**src/rtl/alu_result_stage_if.sv**
```systemverilog
// Handshake bundle between the arithmetic unit, the result stage and writeback.
//   in*  : upstream result channel (valid/ready, result, flags, tag, flag-update request)
//   out* : head-entry channel toward writeback (valid/ready, result, flags, tag)
// Modports:
//   master : the environment side (drives in* payload and outReady)
//   slave  : the result stage itself
interface alu_result_stage_if #(
    parameter int unsigned DATA_WIDTH = 32,
    parameter int unsigned TAG_WIDTH  = 5
);
    logic                  inValid;
    logic                  inReady;
    logic [DATA_WIDTH-1:0] inResult;
    logic [6:0]            inFlags;
    logic [TAG_WIDTH-1:0]  inTag;
    logic                  inUpdateFlags;

    logic                  outValid;
    logic                  outReady;
    logic [DATA_WIDTH-1:0] outResult;
    logic [6:0]            outFlags;
    logic [TAG_WIDTH-1:0]  outTag;

    modport master (
        output inValid, inResult, inFlags, inTag, inUpdateFlags, outReady,
        input  inReady, outValid, outResult, outFlags, outTag
    );

    modport slave (
        input  inValid, inResult, inFlags, inTag, inUpdateFlags, outReady,
        output inReady, outValid, outResult, outFlags, outTag
    );
endinterface

```
**src/rtl/alu_result_stage.sv**
```systemverilog
// Registered output stage behind the arithmetic unit.
// Buffers up to two results (in order) and hands them to writeback over valid/ready.
// Also owns the architectural status-flag register, the sticky exception bits and a
// saturating divide-by-zero event counter.
// Ports:
//   clk, rstN    : clock, synchronous active-low reset
//   bus          : in*/out* handshake bundle (slave side)
//   flush        : drop every buffered entry
//   stickyClear  : clear sticky bits and the divide-by-zero counter
//   statusFlags  : architectural flags {div0, zero, neg, ovf, evenPar, oddPar, carry}
//   carryFlag    : statusFlags[0], carry-in for the next operation
//   stickyFlags  : {divideByZero, overflow} sticky bits
//   div0Count    : saturating count of accepted divide-by-zero results
module alu_result_stage #(
    parameter int unsigned DATA_WIDTH = 32,
    parameter int unsigned TAG_WIDTH  = 5,
    parameter int unsigned CNT_WIDTH  = 8
) (
    input  logic                 clk,
    input  logic                 rstN,
    alu_result_stage_if.slave    bus,
    input  logic                 flush,
    input  logic                 stickyClear,
    output logic [6:0]           statusFlags,
    output logic                 carryFlag,
    output logic [1:0]           stickyFlags,
    output logic [CNT_WIDTH-1:0] div0Count
);

    typedef enum logic [1:0] {
        StEmpty = 2'd0,
        StOne   = 2'd1,
        StFull  = 2'd2
    } state_e;

    typedef struct packed {
        logic [DATA_WIDTH-1:0] result;
        logic [6:0]            flags;
        logic [TAG_WIDTH-1:0]  tag;
    } entry_t;

    localparam logic [CNT_WIDTH-1:0] CntMax = '1;

    state_e               state_q, state_d;
    entry_t               head_q, head_d;
    entry_t               tail_q, tail_d;
    logic [6:0]           status_q, status_d;
    logic [1:0]           sticky_q, sticky_d;
    logic [CNT_WIDTH-1:0] cnt_q, cnt_d;

    entry_t in_entry;
    logic   accept;
    logic   retire;

    assign in_entry = '{result: bus.inResult, flags: bus.inFlags, tag: bus.inTag};

    // inReady looks only at registered state, so no outReady -> inReady path exists.
    assign bus.inReady  = rstN && (state_q != StFull);
    assign bus.outValid = (state_q != StEmpty);
    assign accept       = bus.inValid && bus.inReady;
    assign retire       = bus.outValid && bus.outReady;

    assign bus.outResult = head_q.result;
    assign bus.outFlags  = head_q.flags;
    assign bus.outTag    = head_q.tag;
    assign statusFlags   = status_q;
    assign carryFlag     = status_q[0];
    assign stickyFlags   = sticky_q;
    assign div0Count     = cnt_q;

    // Occupancy and buffer next state.
    always_comb begin
        state_d = state_q;
        head_d  = head_q;
        tail_d  = tail_q;
        case (state_q)
            StEmpty: begin
                if (accept) begin
                    head_d  = in_entry;
                    state_d = StOne;
                end
            end
            StOne: begin
                if (accept && retire) begin
                    head_d = in_entry;
                end else if (accept) begin
                    tail_d  = in_entry;
                    state_d = StFull;
                end else if (retire) begin
                    state_d = StEmpty;
                end
            end
            StFull: begin
                if (retire) begin
                    head_d  = tail_q;
                    state_d = StOne;
                end
            end
            default: state_d = StEmpty;
        endcase
        // Flush only empties the buffer; flag bookkeeping below still sees the accept.
        if (flush) begin
            state_d = StEmpty;
        end
    end

    // Flag register, sticky bits and counter.
    always_comb begin
        status_d = status_q;
        if (accept && bus.inUpdateFlags) begin
            status_d = bus.inFlags;
        end

        // Clear first, then OR in this cycle's events so a same-cycle event survives.
        sticky_d = stickyClear ? 2'b00 : sticky_q;
        if (accept) begin
            sticky_d = sticky_d | {bus.inFlags[6], bus.inFlags[3]};
        end

        cnt_d = stickyClear ? '0 : cnt_q;
        if (accept && bus.inFlags[6] && (cnt_d != CntMax)) begin
            cnt_d = cnt_d + CNT_WIDTH'(1);
        end
    end

    always_ff @(posedge clk) begin
        if (!rstN) begin
            state_q  <= StEmpty;
            head_q   <= '0;
            tail_q   <= '0;
            status_q <= '0;
            sticky_q <= '0;
            cnt_q    <= '0;
        end else begin
            state_q  <= state_d;
            head_q   <= head_d;
            tail_q   <= tail_d;
            status_q <= status_d;
            sticky_q <= sticky_d;
            cnt_q    <= cnt_d;
        end
    end

endmodule

```
**src/flat_wrapper.sv**
```systemverilog
// flat-port wrapper written by rule: the top's interface ports become plain ports
module alu_result_stage_flat 
#(
    parameter int unsigned DATA_WIDTH = 32,
    parameter int unsigned TAG_WIDTH  = 5,
    parameter int unsigned CNT_WIDTH  = 8
)
  (clk, rstN, flush, stickyClear, statusFlags, carryFlag, stickyFlags, div0Count, bus_inValid, bus_inResult, bus_inFlags, bus_inTag, bus_inUpdateFlags, bus_outReady, bus_inReady, bus_outValid, bus_outResult, bus_outFlags, bus_outTag);
  alu_result_stage_if #(.DATA_WIDTH(DATA_WIDTH), .TAG_WIDTH(TAG_WIDTH)) bus_i ();
  input  logic clk;
  input  logic rstN;
  input  logic flush;
  input  logic stickyClear;
  output logic [6:0] statusFlags;
  output logic carryFlag;
  output logic [1:0] stickyFlags;
  output logic [CNT_WIDTH-1:0] div0Count;
  input wire logic [$bits(bus_i.inValid)-1:0] bus_inValid;
  input wire logic [$bits(bus_i.inResult)-1:0] bus_inResult;
  input wire logic [$bits(bus_i.inFlags)-1:0] bus_inFlags;
  input wire logic [$bits(bus_i.inTag)-1:0] bus_inTag;
  input wire logic [$bits(bus_i.inUpdateFlags)-1:0] bus_inUpdateFlags;
  input wire logic [$bits(bus_i.outReady)-1:0] bus_outReady;
  output wire logic [$bits(bus_i.inReady)-1:0] bus_inReady;
  output wire logic [$bits(bus_i.outValid)-1:0] bus_outValid;
  output wire logic [$bits(bus_i.outResult)-1:0] bus_outResult;
  output wire logic [$bits(bus_i.outFlags)-1:0] bus_outFlags;
  output wire logic [$bits(bus_i.outTag)-1:0] bus_outTag;
  assign bus_i.inValid = bus_inValid;
  assign bus_i.inResult = bus_inResult;
  assign bus_i.inFlags = bus_inFlags;
  assign bus_i.inTag = bus_inTag;
  assign bus_i.inUpdateFlags = bus_inUpdateFlags;
  assign bus_i.outReady = bus_outReady;
  assign bus_inReady = bus_i.inReady;
  assign bus_outValid = bus_i.outValid;
  assign bus_outResult = bus_i.outResult;
  assign bus_outFlags = bus_i.outFlags;
  assign bus_outTag = bus_i.outTag;
  alu_result_stage #(.DATA_WIDTH(DATA_WIDTH), .TAG_WIDTH(TAG_WIDTH), .CNT_WIDTH(CNT_WIDTH)) u_core (.clk(clk), .rstN(rstN), .bus(bus_i), .flush(flush), .stickyClear(stickyClear), .statusFlags(statusFlags), .carryFlag(carryFlag), .stickyFlags(stickyFlags), .div0Count(div0Count));
endmodule
```
**config.mk**
```make
export PLATFORM = asap7
export DESIGN_NAME = alu_result_stage_flat
export DESIGN_NICKNAME = d
export VERILOG_FILES = /design/src/rtl/alu_result_stage_if.sv /design/src/rtl/alu_result_stage.sv /design/src/flat_wrapper.sv
export SDC_FILE = /design/constraint.sdc
export NUM_CORES = 1
export LEC_CHECK = 0
export ABC_AREA = 0
export BUFFER_PORTS_ARGS = -buffer_cell BUFx2_ASAP7_75t_R
export CAP_MARGIN = 20
export CORE_MARGIN = 1
export CORE_UTILIZATION = 55
export CORNER = TC
export CTS_CLUSTER_SIZE = 28
export DETAILED_ROUTE_END_ITERATION = 10
export PLACE_DENSITY = 0.8
export SLEW_MARGIN = 20
export SYNTH_ARGS = -nofsm -noshare
export SYNTH_HDL_FRONTEND = slang
export SYNTH_SLANG_ARGS = --single-unit
```
**constraint.sdc**
```tcl
# times in ps, capacitances in fF
create_clock -name clk -period 380 [get_ports clk]
set_clock_uncertainty 10 [all_clocks]
set_input_delay 19 -clock clk [delete_from_list [all_inputs] [get_ports clk]]
set_output_delay 19 -clock clk [all_outputs]
set_load 3 [all_outputs]
```
**asap7_excerpts/config.mk**
```make
# From asap7/config.mk (excerpt)
# The design's config.mk overrides what is set with ?=.
export DONT_USE_CELLS          = *x1p*_ASAP7* *xp*_ASAP7*
export DONT_USE_CELLS          += SDF* ICG*
export PLACE_DENSITY ?= 0.60
export MIN_ROUTING_LAYER       ?= M2
export MIN_CLK_ROUTING_LAYER   ?= M4
export MAX_ROUTING_LAYER       ?= M7
```
**asap7_excerpts/tech.lef**
```lef
# From asap7/lef/asap7_tech_1x_201209.lef (excerpt)
LAYER M2
  TYPE ROUTING ;
  DIRECTION HORIZONTAL ;
  WIDTH 0.018 ;
  PITCH 0.045 0.036 ;
END M2
LAYER M3
  TYPE ROUTING ;
  DIRECTION VERTICAL ;
  PITCH 0.036 ;
  WIDTH 0.018 ;
END M3
LAYER M4
  TYPE ROUTING ;
  DIRECTION HORIZONTAL ;
  PITCH 0.048 ;
  WIDTH 0.024 ;
END M4
LAYER M5
  TYPE ROUTING ;
  DIRECTION VERTICAL ;
  PITCH 0.048 ;
  WIDTH 0.024 ;
END M5
LAYER M6
  TYPE ROUTING ;
  DIRECTION HORIZONTAL ;
  PITCH 0.064 ;
  WIDTH 0.032 ;
END M6
LAYER M7
  TYPE ROUTING ;
  DIRECTION VERTICAL ;
  PITCH 0.064 ;
  WIDTH 0.032 ;
  TYPE ROUTING ;
  DIRECTION VERTICAL ;
END M7
# From asap7/lef/asap7sc7p5t_28_R_1x_220121a.lef (excerpt)
SITE asap7sc7p5t
  CLASS CORE ;
  SIZE 0.054 BY 0.270 ;
END asap7sc7p5t
```
**asap7_excerpts/setRC.tcl**
```tcl
# From asap7/setRC.tcl (excerpt)
# kohm/um and fF/um, for estimates until the routed wires are extracted.
set_layer_rc -layer M2 -resistance 4.62311E-02 -capacitance 1.84542E-01
set_layer_rc -layer M3 -resistance 3.63251E-02 -capacitance 1.53955E-01
set_layer_rc -layer M4 -resistance 2.03083E-02 -capacitance 1.89434E-01
set_layer_rc -layer M5 -resistance 1.93005E-02 -capacitance 1.71593E-01
set_layer_rc -layer M6 -resistance 1.18619E-02 -capacitance 1.76146E-01
set_layer_rc -layer M7 -resistance 1.25311E-02 -capacitance 1.47030E-01
set_wire_rc -signal -resistance 3.23151E-02 -capacitance 1.73323E-01
set_wire_rc -clock -resistance 5.13971E-02 -capacitance 1.44549E-01
```
**asap7_excerpts/cells.lib**
```liberty
/* An excerpt, not the whole library; the values are those that the flow read. Cells: for some kinds
   of gate, the type with the most total area after synthesis of run 1. Some cells of the worst
   setup path after synthesis of run 1 are included. Some of that path's arcs have their delay
   table, with only the index points near the path's slews and loads. Where several tables fit an
   arc's edges, the slowest sets its delay; tables that set no delay on this path are left out.
   Further tables are examples, with their first few index points only. Units and nominal
   conditions, the same in each file, are given once. Everything else is left out. */
/* asap7/lib/NLDM/asap7sc7p5t_AO_RVT_TT_nldm_211120.lib.gz */
library (asap7sc7p5t_AO_RVT_TT_nldm_211120) {
  delay_model : table_lookup;
  capacitive_load_unit (1,ff);
  leakage_power_unit : "1pW";
  time_unit : "1ps";
  voltage_unit : "1V";
  nom_temperature : 25;
  nom_voltage : 0.7;
  operating_conditions (PVT_0P7V_25C) {
    process : 1;
    temperature : 25;
    voltage : 0.7;
  }
  cell (AO221x1_ASAP7_75t_R) {
    area : 0.1458;
    leakage_power () {
      value : 116.07;
    }
    pin (Y) {
      direction : output;
      function : "(A1 * A2) + (B1 * B2) + (C)";
      max_capacitance : 46.08;
    }
    pin (A1) {
      direction : input;
      capacitance : 0.47191;
    }
    pin (A2) {
      direction : input;
      capacitance : 0.437606;
    }
    pin (B1) {
      direction : input;
      capacitance : 0.517836;
    }
    pin (B2) {
      direction : input;
      capacitance : 0.484954;
    }
    pin (C) {
      direction : input;
      capacitance : 0.481658;
    }
  }
}
/* asap7/lib/NLDM/asap7sc7p5t_INVBUF_RVT_TT_nldm_220122.lib.gz */
library (asap7sc7p5t_INVBUF_RVT_TT_nldm_211120) {
  lu_table_template (delay_template_7x7_x1) {
    variable_1 : input_net_transition;
    variable_2 : total_output_net_capacitance;
  }
  cell (BUFx2_ASAP7_75t_R) {
    area : 0.0729;
    pin (Y) {
      direction : output;
      function : "A";
      max_capacitance : 92.16;
      timing () {
        related_pin : "A";
        timing_sense : positive_unate;
        timing_type : combinational;
        cell_fall (delay_template_7x7_x1) {
          index_1 ("5, 10, 20");
          index_2 ("2.88, 5.76, 11.52");
          values ( \
            "21.5177, 26.7805, 36.4587", \
            "23.2247, 28.4881, 38.1668", \
            "26.8191, 32.0155, 41.7962" \
          );
        }
      }
    }
    pin (A) {
      direction : input;
      capacitance : 0.534279;
    }
  }
  cell (INVx1_ASAP7_75t_R) {
    area : 0.04374;
    leakage_power () {
      value : 51.1588;
    }
    pin (Y) {
      direction : output;
      function : "!A";
      max_capacitance : 46.08;
    }
    pin (A) {
      direction : input;
      capacitance : 0.619928;
    }
  }
}
/* asap7/lib/NLDM/asap7sc7p5t_OA_RVT_TT_nldm_211120.lib.gz */
library (asap7sc7p5t_OA_RVT_TT_nldm_211120) {
  lu_table_template (delay_template_7x7_x1) {
    variable_1 : input_net_transition;
    variable_2 : total_output_net_capacitance;
  }
  power_lut_template (power_template_7x7_x1) {
    variable_1 : input_transition_time;
    variable_2 : total_output_net_capacitance;
  }
  cell (OA211x2_ASAP7_75t_R) {
    area : 0.11664;
    leakage_power () {
      value : 158.446;
    }
    pin (Y) {
      direction : output;
      function : "(A1 * B * C) + (A2 * B * C)";
      max_capacitance : 92.16;
      timing () {
        related_pin : "C";
        timing_sense : positive_unate;
        timing_type : combinational;
        when : "(A1 * A2 * B)";
        cell_fall (delay_template_7x7_x1) {
          index_1 ("20, 40");
          index_2 ("1.44, 2.88, 5.76");
          values ( \
            "42.104, 46.1781, 52.5883", \
            "49.774, 53.8421, 60.2916" \
          );
        }
      }
      internal_power () {
        related_pin : "C";
        when : "(!A1 * A2 * B)";
        rise_power (power_template_7x7_x1) {
          index_1 ("5, 10, 20");
          index_2 ("1.44, 2.88, 5.76");
          values ( \
            "0.182451, 0.188444, 0.196101", \
            "0.18054, 0.186668, 0.194851", \
            "0.179179, 0.184837, 0.192528" \
          );
        }
      }
    }
    pin (A1) {
      direction : input;
      capacitance : 0.488092;
    }
    pin (A2) {
      direction : input;
      capacitance : 0.516908;
    }
    pin (B) {
      direction : input;
      capacitance : 0.393812;
    }
    pin (C) {
      direction : input;
      capacitance : 0.404454;
    }
  }
  cell (OA21x2_ASAP7_75t_R) {
    area : 0.10206;
    pin (Y) {
      direction : output;
      function : "(A1 * B) + (A2 * B)";
      max_capacitance : 92.16;
      timing () {
        related_pin : "A1";
        timing_sense : positive_unate;
        timing_type : combinational;
        cell_fall (delay_template_7x7_x1) {
          index_1 ("10, 20, 40");
          index_2 ("1.44, 2.88, 5.76");
          values ( \
            "25.1168, 28.5936, 34.3381", \
            "27.6404, 31.1131, 36.8611", \
            "32.2388, 35.7356, 41.5246" \
          );
        }
      }
    }
    pin (A1) {
      direction : input;
      capacitance : 0.554684;
    }
    pin (A2) {
      direction : input;
      capacitance : 0.584891;
    }
    pin (B) {
      direction : input;
      capacitance : 0.572654;
    }
  }
}
/* asap7/lib/NLDM/asap7sc7p5t_SEQ_RVT_TT_nldm_220123.lib */
library (asap7sc7p5t_SEQ_RVT_TT_nldm_220123) {
  lu_table_template (delay_template_7x7) {
    variable_1 : input_net_transition;
    variable_2 : total_output_net_capacitance;
  }
  power_lut_template (passive_power_template_7x1) {
    variable_1 : input_transition_time;
  }
  cell (DFFHQNx1_ASAP7_75t_R) {
    area : 0.2916;
    leakage_power () {
      value : 229.737;
    }
    pin (QN) {
      direction : output;
      function : "IQN";
      max_capacitance : 46.08;
      timing () {
        related_pin : "CLK";
        timing_sense : non_unate;
        timing_type : rising_edge;
        cell_fall (delay_template_7x7) {
          index_1 ("5, 10");
          index_2 ("0.72, 1.44");
          values ( \
            "45.3965, 50.6291", \
            "47.1353, 52.3665" \
          );
        }
      }
    }
    pin (CLK) {
      direction : input;
      capacitance : 0.474736;
      internal_power () {
        when : "(!D * !QN)";
        fall_power (passive_power_template_7x1) {
          index_1 ("5, 10, 20");
          values ( \
            "0.573837, 0.570405, 0.564506" \
          );
        }
      }
    }
    pin (D) {
      direction : input;
      capacitance : 0.558822;
    }
    ff (IQN,IQNN) {
      clocked_on : "CLK";
      next_state : "!D";
    }
  }
}
/* asap7/lib/NLDM/asap7sc7p5t_SIMPLE_RVT_TT_nldm_211120.lib.gz */
library (asap7sc7p5t_SIMPLE_RVT_TT_nldm_211120) {
  lu_table_template (delay_template_7x7_x1) {
    variable_1 : input_net_transition;
    variable_2 : total_output_net_capacitance;
  }
  cell (NAND2x1_ASAP7_75t_R) {
    area : 0.08748;
    leakage_power () {
      value : 91.2355;
    }
    pin (Y) {
      direction : output;
      function : "(!A) + (!B)";
      max_capacitance : 46.08;
    }
    pin (A) {
      direction : input;
      capacitance : 0.990183;
    }
    pin (B) {
      direction : input;
      capacitance : 0.990331;
    }
  }
  cell (OR4x1_ASAP7_75t_R) {
    area : 0.10206;
    pin (Y) {
      direction : output;
      function : "(A) + (B) + (C) + (D)";
      max_capacitance : 46.08;
      timing () {
        related_pin : "C";
        timing_sense : positive_unate;
        timing_type : combinational;
        cell_fall (delay_template_7x7_x1) {
          index_1 ("20, 40");
          index_2 ("0.72, 1.44, 2.88, 5.76");
          values ( \
            "39.0437, 43.1296, 49.7185, 60.7637", \
            "42.902, 46.9748, 53.553, 64.5761" \
          );
        }
      }
    }
    pin (A) {
      direction : input;
      capacitance : 0.596175;
    }
    pin (B) {
      direction : input;
      capacitance : 0.551855;
    }
    pin (C) {
      direction : input;
      capacitance : 0.547777;
    }
    pin (D) {
      direction : input;
      capacitance : 0.567232;
    }
  }
}
```
**The excerpt's cells in the synthesized netlist of run 1**

Instances and area:

| cell type | count | area of all instances (um^2) |
|---|---|---|
| DFFHQNx1 | 107 | 31.201 |
| OA211x2 | 56 | 6.532 |
| AO221x1 | 44 | 6.415 |
| INVx1 | 114 | 4.986 |
| NAND2x1 | 56 | 4.899 |
| BUFx2 | 54 | 3.937 |
| OA21x2 | 4 | 0.408 |
| OR4x1 | 3 | 0.306 |
| types not in the excerpt (21) | 187 | 18.575 |
| total | 625 | 77.259 |

**Cell delays on the worst setup path before layout of run 1**

Ideal clock, no wire load.

- Path kind: reg2reg
- Launch clock arrival: 0.0 ps

Arcs:

| cell type | arc | transitions | input transition (ps) | fanout | output load (fF) | cell delay (ps) | arrival at the output (ps) |
|---|---|---|---|---|---|---|---|
| DFFHQNx1 | CLK->QN | rise->fall | 0.0 | 1 | 0.53 | 42.3 | 42.3 |
| BUFx2 | A->Y | fall->fall | 17.1 | 8 | 5.20 | 30.0 | 72.3 |
| OR5x1 | A->Y | fall->fall | 21.9 | 5 | 3.55 | 54.7 | 127.0 |
| OR4x1 | C->Y | fall->fall | 35.9 | 4 | 2.83 | 52.5 | 179.6 |
| OA211x2 | C->Y | fall->fall | 28.8 | 1 | 0.55 | 43.0 | 222.5 |
| OA21x2 | A1->Y | fall->fall | 12.6 | 1 | 0.56 | 23.6 | 246.2 |

- Arrival: 246.2 ps
- Required time: 364.3 ps
- Path slack: 118.1 ps

==> impl_metrics.env, run 1 <==
export IMPL_post_cts_resized=0
export IMPL_p_leak_uw=0.08509
export IMPL_syn_nets=676
export IMPL_synth_top_area_share_pct=40.38
export IMPL_wl_m3_um=803
export IMPL_drtIter0Drc=162
export IMPL_layout_drive_gt1_share_pct=39.80
export IMPL_cts_tree="built"
export IMPL_endpoint_kind="output port"
export IMPL_ys_seq_area_share_pct=40.38
export IMPL_hold_violations=0
export IMPL_slew_headroom_pct=36.25
export IMPL_start_kind="flop"
export IMPL_cts_buffers=9
export IMPL_placed_cells=779
export IMPL_rsz0062_at_grt="false"
export IMPL_synth_most_common_cell="INVx1"
export IMPL_ios=115
export IMPL_yosys_top_cells_count="114 x INVx1, 107 x DFFHQNx1, 56 x NAND2x1, 56 x OA211x2, 54 x BUFx2"
export IMPL_drcViolationCount=0
export IMPL_grt_use_total_pct=10.67
export IMPL_synthArstFlopShare_pct=0
export IMPL_worstPathRequired_ps=351
export IMPL_highest_layer="M5"
export IMPL_wl_mm=1.671
export IMPL_yosys_top_cells_area="DFFHQNx1 40%, OA211x2 8.5%, AO221x1 8.3%"
export IMPL_grt_max_degree=51
export IMPL_routabilityCongestion=0.5506
export IMPL_setup_viol=0
export IMPL_crit_slowest_cell="DFFHQNx1"
export IMPL_nets=865
export IMPL_cp_arrival_ps=324
export IMPL_fmax_mhz=2830
export IMPL_setup_tns_ps=0
export IMPL_firstDrtPassIters=4
export IMPL_power_density_nw_per_um2=6780
export IMPL_h_tree_depth=3
export IMPL_root_buffer="BUFx4"
export IMPL_clockBufferDepth=2
export IMPL_setup_slack_ps=26.69
export IMPL_hp_class="primary input to flop"
export IMPL_num_vias=6363
export IMPL_dp_hpwl_mm=1.036
export IMPL_netlist_area_um2=77.26
export IMPL_outcome="finished, final reports clean"
export IMPL_maxSlewViolCount=0
export IMPL_clk_transition_reported_paths_ps=30
export IMPL_drtAntennaViolNets=0
export IMPL_dieWidth_um=13.85
export IMPL_maxCapViolCount=0
export IMPL_core_area_um2=137.3
export IMPL_dr_wl_m4_um=195
export IMPL_crit_chain="INVx1 > BUFx3 > NAND2x1 > BUFx3 > AND2x2 > BUFx2"
export IMPL_ir_worst_vdd_v=0.003145
export IMPL_dominantRegCellSynth="DFFHQNx1"
export IMPL_clkLatencyLatePin_ps=67
export IMPL_cp_slowest_stage_delay_ps=59
export IMPL_start_util_pct=56.27
export IMPL_place_ws_ps=84.66
export IMPL_ys_seq_elements=107
export IMPL_syn_inst=625
export IMPL_area_growth_pct=22.31
export IMPL_rows=43
export IMPL_grt_remaining_overflow=0
export IMPL_cts_sinks=107
export IMPL_path_max_fanout=47
export IMPL_layout_min_cycle_time_ps=353.3
export IMPL_grt_pass1_vias=6043
export IMPL_post_route_period_util_pct=92.98
export IMPL_critPathKind="flop to output port"
export IMPL_grt_pass1_wl_mm=2.739
export IMPL_die_h_um=13.85
export IMPL_tightestPinTransition_ps=204.0
export IMPL_n_antenna_cell=0
export IMPL_wire_per_inst_um=1.846
export IMPL_finalNonFillerCells=905
export IMPL_synth_area_per_cell_um2=0.1236
export IMPL_final_cell_area_um2=94.49
export IMPL_num_fill_cells=679
export IMPL_synth_area_leader_cell="DFFHQNx1"
export IMPL_place_area_um2=84.74
export IMPL_port_buffers=114
export IMPL_yosys_cell_types_count=29
export IMPL_m2Wirelength_um=593
export IMPL_dieArea_um2=191.9
export IMPL_yosys_warnings=1
export IMPL_crit_top_cell="BUFx3"
export IMPL_viasPerCell=7.031
layout make-up:
class                   count  area (um^2)  area share (%)
clock inverters             3       0.2187          0.2314
multi-input cells         344        36.51           38.64
clock buffers              13        1.516           1.605
well taps                  86        2.508           2.654
inverters                 115        5.059           5.354
flip-flops and latches    107        31.22           33.04
repair buffers            237        17.47           18.48
worst max-delay path: cells and delay by family, from the launching register on:
family	cells	cell delay [ps]
buffers and inverters	4	128
and+or+nand+nor	2	64
DFF	1	59
cells in the final DEF, fill, tap and decap left out, types with 5 or more instances in the layout:
master,count
NAND2x1,56
AOI21x1,45
INVx1,114
BUFx4,9
BUFx2,225
AO221x1,44
OR3x1,53
BUFx3,13
OAI21x1,5
AND2x2,6
AND3x1,52
OA211x2,56
DFFHQNx1,106
layer usage:
layer	up-vias	track usage, %
M7	-	0
M6	0	0
M5	0	4.388
M4	75	2.872
M3	433	21.55
M2	3334	23.34
M1	2521	-
state kept, by name (all words and copies together), names as in the netlist:
| signal | flops |
|---|---|
| u_core.bus.outFlags | 7 |
| u_core.bus.outResult | 32 |
| u_core.bus.outTag | 5 |
| u_core.div0Count | 8 |
| u_core.state_q | 2 |
| u_core.statusFlags | 7 |
| u_core.stickyFlags | 2 |
| u_core.tail_q | 44 |
power by group:
part | switching, uW | leakage [uW] | internal, uW | total, uW
Sequential | 6.94 | 0.0237 | 346 | 353
Clock | 108 | 0.00212 | 75.5 | 184
Combinational | 53.8 | 0.0593 | 50.7 | 105
Total | 169 | 0.0851 | 472 | 641
kinds of logic after synthesis:
kind of cell,Yosys count,share of synthesized area [%]
buffers and inverters,174,12.36
and+or+nand+nor,182,20.95
DFF,107,40.38
AOI/OAI and AO/OA,162,26.31
final timing paths:
| check | start | to | slack [ps] | cells past startpoint |
|---|---|---|---|---|
| worst min-delay path | bus_inTag[1] | u_core.bus.outTag[1] | 2 | 5 |
| worst min register to register | u_core.div0Count[7] | u_core.div0Count[7] | 46 | 1 |
| worst max register to register | u_core.state_q[1] | u_core.bus.outResult[27] | 77 | 6 |
| worst max-delay path | u_core.state_q[1] | bus_inReady | 27 | 6 |
repair_timing:
action / in CTS / in global routing
setup buffers: 0 / 0
endpoints found under the hold margin: 101 / 5
hold buffers: 105 / 5
stage by stage:
step | total power (uW) | utilization (%) | hold WS (ps)
2_1_floorplan | 427.3 | - | 18.58
3_3_place_gp | 450.9 | 61.72 | 32.90
3_5_place_dp | 452.2 | 61.72 | 31.87
4_1_cts | 641.0 | 68.56 | 0.09669
5_1_grt | 656.9 | 68.82 | 0.1877
6_report | 640.7 | 68.82 | 2.376
Note: power is estimated with default switching activity, not from simulation.
==> inputs of run 2 (changes only) <==
Settings changed: GPL_ROUTABILITY_DRIVEN set to 1, RECOVER_POWER set to 100.
==> run 2 against run 1 <==
  * Final area barely moved
  * Worst setup slack gained 0.20 ps
  * Routed wire length is 0.30% higher
  * Largest cell class unchanged
==> impl_metrics.env, run 2 (synthesis results as in run 1) <==
export IMPL_outcome="finished, final reports clean"
export IMPL_wl_m3_um=806
export IMPL_worstPathRequired_ps=351
export IMPL_cp_arrival_ps=324
export IMPL_grt_pass1_vias=6043
export IMPL_seq_power_share_pct=55.0
export IMPL_holdPathStages=5
export IMPL_crit_slowest_cell="DFFHQNx1"
export IMPL_clk_transition_reported_paths_ps=30
export IMPL_nets=865
export IMPL_fmax_mhz=2832
export IMPL_tightestPinTransition_ps=209.5
export IMPL_clkLatencyLatePin_ps=66
export IMPL_ir_worst_vdd_v=0.003151
export IMPL_post_route_period_util_pct=92.92
export IMPL_largest_reg_flops=44
export IMPL_maxSlewViolCount=0
export IMPL_combinationalPowerShare_pct=16.3
export IMPL_cts_sinks=107
export IMPL_dieWidth_um=13.85
export IMPL_routabilityCongestion=0.5506
export IMPL_wire_per_inst_um=1.852
export IMPL_ios=115
export IMPL_layout_commonest_cell="BUFx2"
export IMPL_p_leak_uw=0.08480
export IMPL_rsz0062_at_grt="false"
export IMPL_dieArea_um2=191.9
export IMPL_power_density_nw_per_um2=6787
export IMPL_port_buffers=114
export IMPL_dr_wl_m4_um=186
export IMPL_worstHoldEndpoint="u_core.bus.outTag[1]"
export IMPL_setup_viol=0
export IMPL_p_sw_share_pct=26.37
export IMPL_cp_slowest_stage_delay_ps=59
export IMPL_dp_hpwl_mm=1.036
export IMPL_internal_power_uw=471.7
export IMPL_grt_remaining_overflow=0
export IMPL_netSwitchingPower_uw=169.0
export IMPL_drtIter0Drc=178
export IMPL_whs_ps=2.144
export IMPL_viasPerCell=7.040
export IMPL_area_growth_pct=22.21
export IMPL_root_buffer="BUFx4"
export IMPL_r2r_end="u_core.bus.outResult[27]"
export IMPL_layout_drive_gt1_share_pct=39.80
export IMPL_pwr_share_clk_pct=28.7
export IMPL_hold_start="bus_inTag[1]"
export IMPL_wl_mm=1.676
export IMPL_m2Wirelength_um=604
export IMPL_core_area_um2=137.3
export IMPL_slew_headroom_pct=34.52
export IMPL_hp_class="primary input to flop"
export IMPL_critical_path_top_delay_family="buffers and inverters"
export IMPL_hold_violations=0
export IMPL_h_tree_depth=3
export IMPL_crit_buf_inv=4
export IMPL_final_cell_mix="230 x BUFx2, 114 x INVx1, 106 x DFFHQNx1"
export IMPL_firstDrtPassIters=4
export IMPL_cts_buffers=9
export IMPL_grt_use_total_pct=10.67
export IMPL_largest_register="u_core.tail_q"
export IMPL_place_ws_ps=84.66
export IMPL_finalNonFillerCells=905
export IMPL_crit_chain="INVx1 > BUFx3 > NAND2x1 > BUFx3 > AND2x2 > BUFx2"
export IMPL_setup_slack_ps=26.89
export IMPL_num_vias=6371
export IMPL_endpoint_kind="output port"
export IMPL_drtAntennaViolNets=0
export IMPL_setup_tns_ps=0
export IMPL_reg2reg_slack_ps=49
export IMPL_post_cts_resized=0
export IMPL_rows=43
export IMPL_drcViolationCount=0
export IMPL_n_antenna_cell=0
export IMPL_start_kind="flop"
export IMPL_critPathKind="flop to output port"
export IMPL_crit_top_cell="BUFx3"
export IMPL_placed_cells=779
export IMPL_num_fill_cells=682
export IMPL_clockBufferDepth=2
export IMPL_die_h_um=13.85
export IMPL_path_depth=6
export IMPL_reg2reg_from="u_core.state_q[1]"
export IMPL_cts_tree="built"
export IMPL_grt_pass1_wl_mm=2.739
export IMPL_rr_worst_depth=6
export IMPL_layout_min_cycle_time_ps=353.1
export IMPL_start_util_pct=56.27
export IMPL_maxCapViolCount=0
export IMPL_path_max_fanout=47
export IMPL_grt_max_degree=51
-- run 2: cell types whose count changed in the layout (fill, tap and decap cells not counted) --
cell   previous run  this run
BUFx2           225       230
BUFx3            13         8
-- run 2: final cells by class --
type | instances | area, um^2 | share of cell area, %
multi-input cells | 344 | 36.51 | 38.67
inverters | 115 | 5.059 | 5.358
clock inverters | 3 | 0.2187 | 0.2316
clock buffers | 13 | 1.516 | 1.606
repair buffers | 237 | 17.39 | 18.42
well taps | 86 | 2.508 | 2.656
flip-flops and latches | 107 | 31.22 | 33.06
-- run 2: repair_timing --
item,in CTS,in global routing
endpoints found under the hold margin,101,5
hold buffers,105,5
setup buffers,0,0
-- run 2: routing by layer --
layer  global-route usage, %  part of all wire [%]  vias to the layer above
M1                         -                     -                     2521
M2                     23.34                    36                     3349
M3                     21.55                    48                      424
M4                     2.872                    11                       77
M5                     4.388                   4.7                        0
M6                         0                     0                        0
M7                         0                     0                        -
-- run 2: worst max-delay path by stage --
stage | end | from | slack, ps
final | bus_inReady | u_core.state_q[1] | 27
after detailed placement | u_core.statusFlags[1] | rstN | 85
after global placement | u_core.bus.outResult[25] | u_core.state_q[1] | 90
after floorplan | u_core.div0Count[0] | u_core.div0Count[0] | 118
after CTS | bus_inReady | u_core.state_q[1] | 25
after global routing | bus_inReady | u_core.state_q[1] | 10
-- run 2: power by group through the flow --
| stage | logic (uW) | registers (uW) | clock network [uW] |
|---|---|---|---|
| 6_report | 105 | 353 | 184 |
| 3_3_place_gp | 84.0 | 367 | 0 |
| 2_1_floorplan | 61.6 | 366 | 0 |
| 4_1_cts | 103 | 353 | 185 |
| 3_5_place_dp | 85.2 | 367 | 0 |
| 5_1_grt | 110 | 353 | 194 |
-- run 2: through the flow --
| step | instance area (um^2) | util [%] | power, uW |
|---|---|---|---|
| after floorplan | 77.26 | - | 427.3 |
| after global placement | 84.74 | 61.72 | 450.9 |
| after detailed placement | 84.74 | 61.72 | 452.2 |
| after CTS | 94.13 | 68.56 | 641.0 |
| after global routing | 94.42 | 68.77 | 656.8 |
| final | 94.42 | 68.77 | 640.8 |
-- run 2: worst register-to-register path, delay by kind of cell (launching register included) --
kind / cells / stage delay, ps
and+or+nand+nor: 2 / 96
DFF: 1 / 58
AOI/OAI and AO/OA: 1 / 11
buffers and inverters: 3 / 151
==> inputs of run 3 (changes only) <==
Settings changed: BUFFER_PORTS_ARGS -buffer_cell BUFx2_ASAP7_75t_R to -buffer_cell BUFx4_ASAP7_75t_R.
Clock period 380 ps to 430 ps, I/O delays scaled along.
==> run 3 against run 2 <==
  * Combinational power shrank 6%
  * Critical path depth shrank 1
  * Die area is the same
  * Largest cell class unchanged
  * Sequential power shrank 12%
  * Power shrank 9.6%
  * First-iteration DRC count grew 39%
  * Sequential share of layout area shrank 0.77 points
  * Utilization grew 1.6 points
  * Final cell count shrank 2.0%
==> impl_metrics.env, run 3 (synthesis results as in run 1) <==
export IMPL_rr_worst_depth=5
export IMPL_cts_sinks=107
export IMPL_rsz0062_at_grt="false"
export IMPL_setup_tns_ps=0
export IMPL_drtAntennaViolNets=0
export IMPL_die_h_um=13.85
export IMPL_final_cell_area_um2=96.67
export IMPL_hold_start="stickyClear"
export IMPL_cts_buffers=9
export IMPL_rows=43
export IMPL_worstPathRequired_ps=472
export IMPL_viasPerCell=7.158
export IMPL_layout_commonest_cell="BUFx4"
export IMPL_maxSlewViolCount=0
export IMPL_largest_register="u_core.tail_q"
export IMPL_root_buffer="BUFx4"
export IMPL_cp_arrival_ps=440
export IMPL_n_antenna_cell=0
export IMPL_grt_max_degree=65
export IMPL_largest_reg_flops=44
export IMPL_nets=848
export IMPL_path_max_fanout=64
export IMPL_power_density_nw_per_um2=5992
export IMPL_grt_pass1_vias=6102
export IMPL_whs_ps=4.800
export IMPL_outcome="finished, final reports clean"
export IMPL_core_area_um2=137.3
export IMPL_setup_viol=0
export IMPL_ios=115
export IMPL_layout_drive_gt1_share_pct=38.45
export IMPL_routabilityCongestion=0.5406
export IMPL_post_cts_setup_buffer_count=0
export IMPL_clk_transition_reported_paths_ps=29
export IMPL_cts_tree="built"
export IMPL_dieArea_um2=191.9
export IMPL_firstDrtPassIters=4
export IMPL_worstHoldEndpoint="u_core.stickyFlags[1]"
export IMPL_dp_hpwl_mm=1.034
export IMPL_grt_remaining_overflow=0
export IMPL_num_vias=6349
export IMPL_area_growth_pct=25.12
export IMPL_drtIter0Drc=247
export IMPL_critPathKind="flop to flop"
export IMPL_post_cts_resized=0
export IMPL_place_area_um2=88.06
export IMPL_h_tree_depth=3
export IMPL_num_fill_cells=718
export IMPL_cts_hold_buf=87
export IMPL_reg2reg_slack_ps=32
export IMPL_port_buffers=114
export IMPL_wl_mm=1.664
export IMPL_tightestPinTransition_ps=204.8
export IMPL_r2r_end="u_core.tail_q[28]"
export IMPL_hold_violations=0
export IMPL_final_cell_mix="123 x BUFx4, 114 x INVx1, 106 x DFFHQNx1"
export IMPL_endpoint_kind="flop"
export IMPL_maxCapViolCount=0
export IMPL_layout_min_cycle_time_ps=398.1
export IMPL_start_kind="flop"
export IMPL_post_route_period_util_pct=92.57
export IMPL_fmax_mhz=2512
export IMPL_wire_per_inst_um=1.876
export IMPL_grt_pass1_wl_mm=2.708
export IMPL_clkLatencyLatePin_ps=66
export IMPL_grt_use_total_pct=10.50
export IMPL_holdPathStages=4
export IMPL_start_util_pct=56.27
export IMPL_reg2reg_from="u_core.state_q[0]"
export IMPL_clockBufferDepth=2
export IMPL_ir_worst_vdd_v=0.003086
export IMPL_p_leak_uw=0.09187
export IMPL_drcViolationCount=0
export IMPL_dieWidth_um=13.85
export IMPL_hp_class="primary input to flop"
export IMPL_slew_headroom_pct=36.01
run 3: cell types whose count changed in the layout (fill, tap and decap cells not counted), sizes merged:
cell	change
BUF	-17
INV	-1
run 3: report_power, final:
part | switching (uW) | leakage, uW | internal (uW) | total [uW]
sequential | 6.13 | 0.0237 | 305 | 312
combinational | 47.0 | 0.0658 | 52.1 | 99.1
clock | 94.7 | 0.00234 | 73.8 | 169
run 3: area by class of cell:
cell class                 instances  area (um^2)  area share (%)
inverter                         115        5.059           5.234
tap                               86        2.508           2.594
clock buffer                      13        1.648           1.704
multi-input combinational        344        36.51           37.77
timing repair buffer             220        19.55           20.23
clock inverter                     2       0.1750          0.1810
sequential                       107        31.22           32.29
run 3: worst max-delay path by stage:
stage	start	endpoint	slack (ps)	depth (start not counted)
floorplan	u_core.div0Count[0]	u_core.div0Count[0]	168	5
global placement	u_core.state_q[1]	u_core.bus.outResult[22]	113	6
detailed placement	u_core.state_q[1]	u_core.bus.outResult[16]	108	6
CTS	u_core.state_q[1]	bus_inReady	56	5
global route	u_core.state_q[0]	u_core.tail_q[25]	23	5
finish	u_core.state_q[0]	u_core.tail_q[28]	32	5
run 3: layer usage:
layer / track usage (%) / wire, um
M5: 3.318 / 61
M4: 3.385 / 187
M3: 21.94 / 843
M7: 0 / 0
M2: 22.43 / 571
M6: 0 / 0
run 3: critical path, cell delays in order (launching register included):
cell      delay (ps)
DFFHQNx2          64
BUFx2             81
OR5x1             69
BUFx3             73
NAND2x1           32
OA211x2           32
run 3: through the flow:
stage | utilization, % | total power (uW) | std cells | worst slack [ps]
2_1_floorplan | - | 377.6 | 625 | 168.1
3_3_place_gp | 64.14 | 407.9 | 777 | 112.8
3_5_place_dp | 64.14 | 408.7 | 777 | 107.5
4_1_cts | 70.09 | 579.4 | 879 | 56.27
5_1_grt | 70.40 | 593.8 | 887 | 23.12
6_report | 70.40 | 579.2 | 887 | 31.94
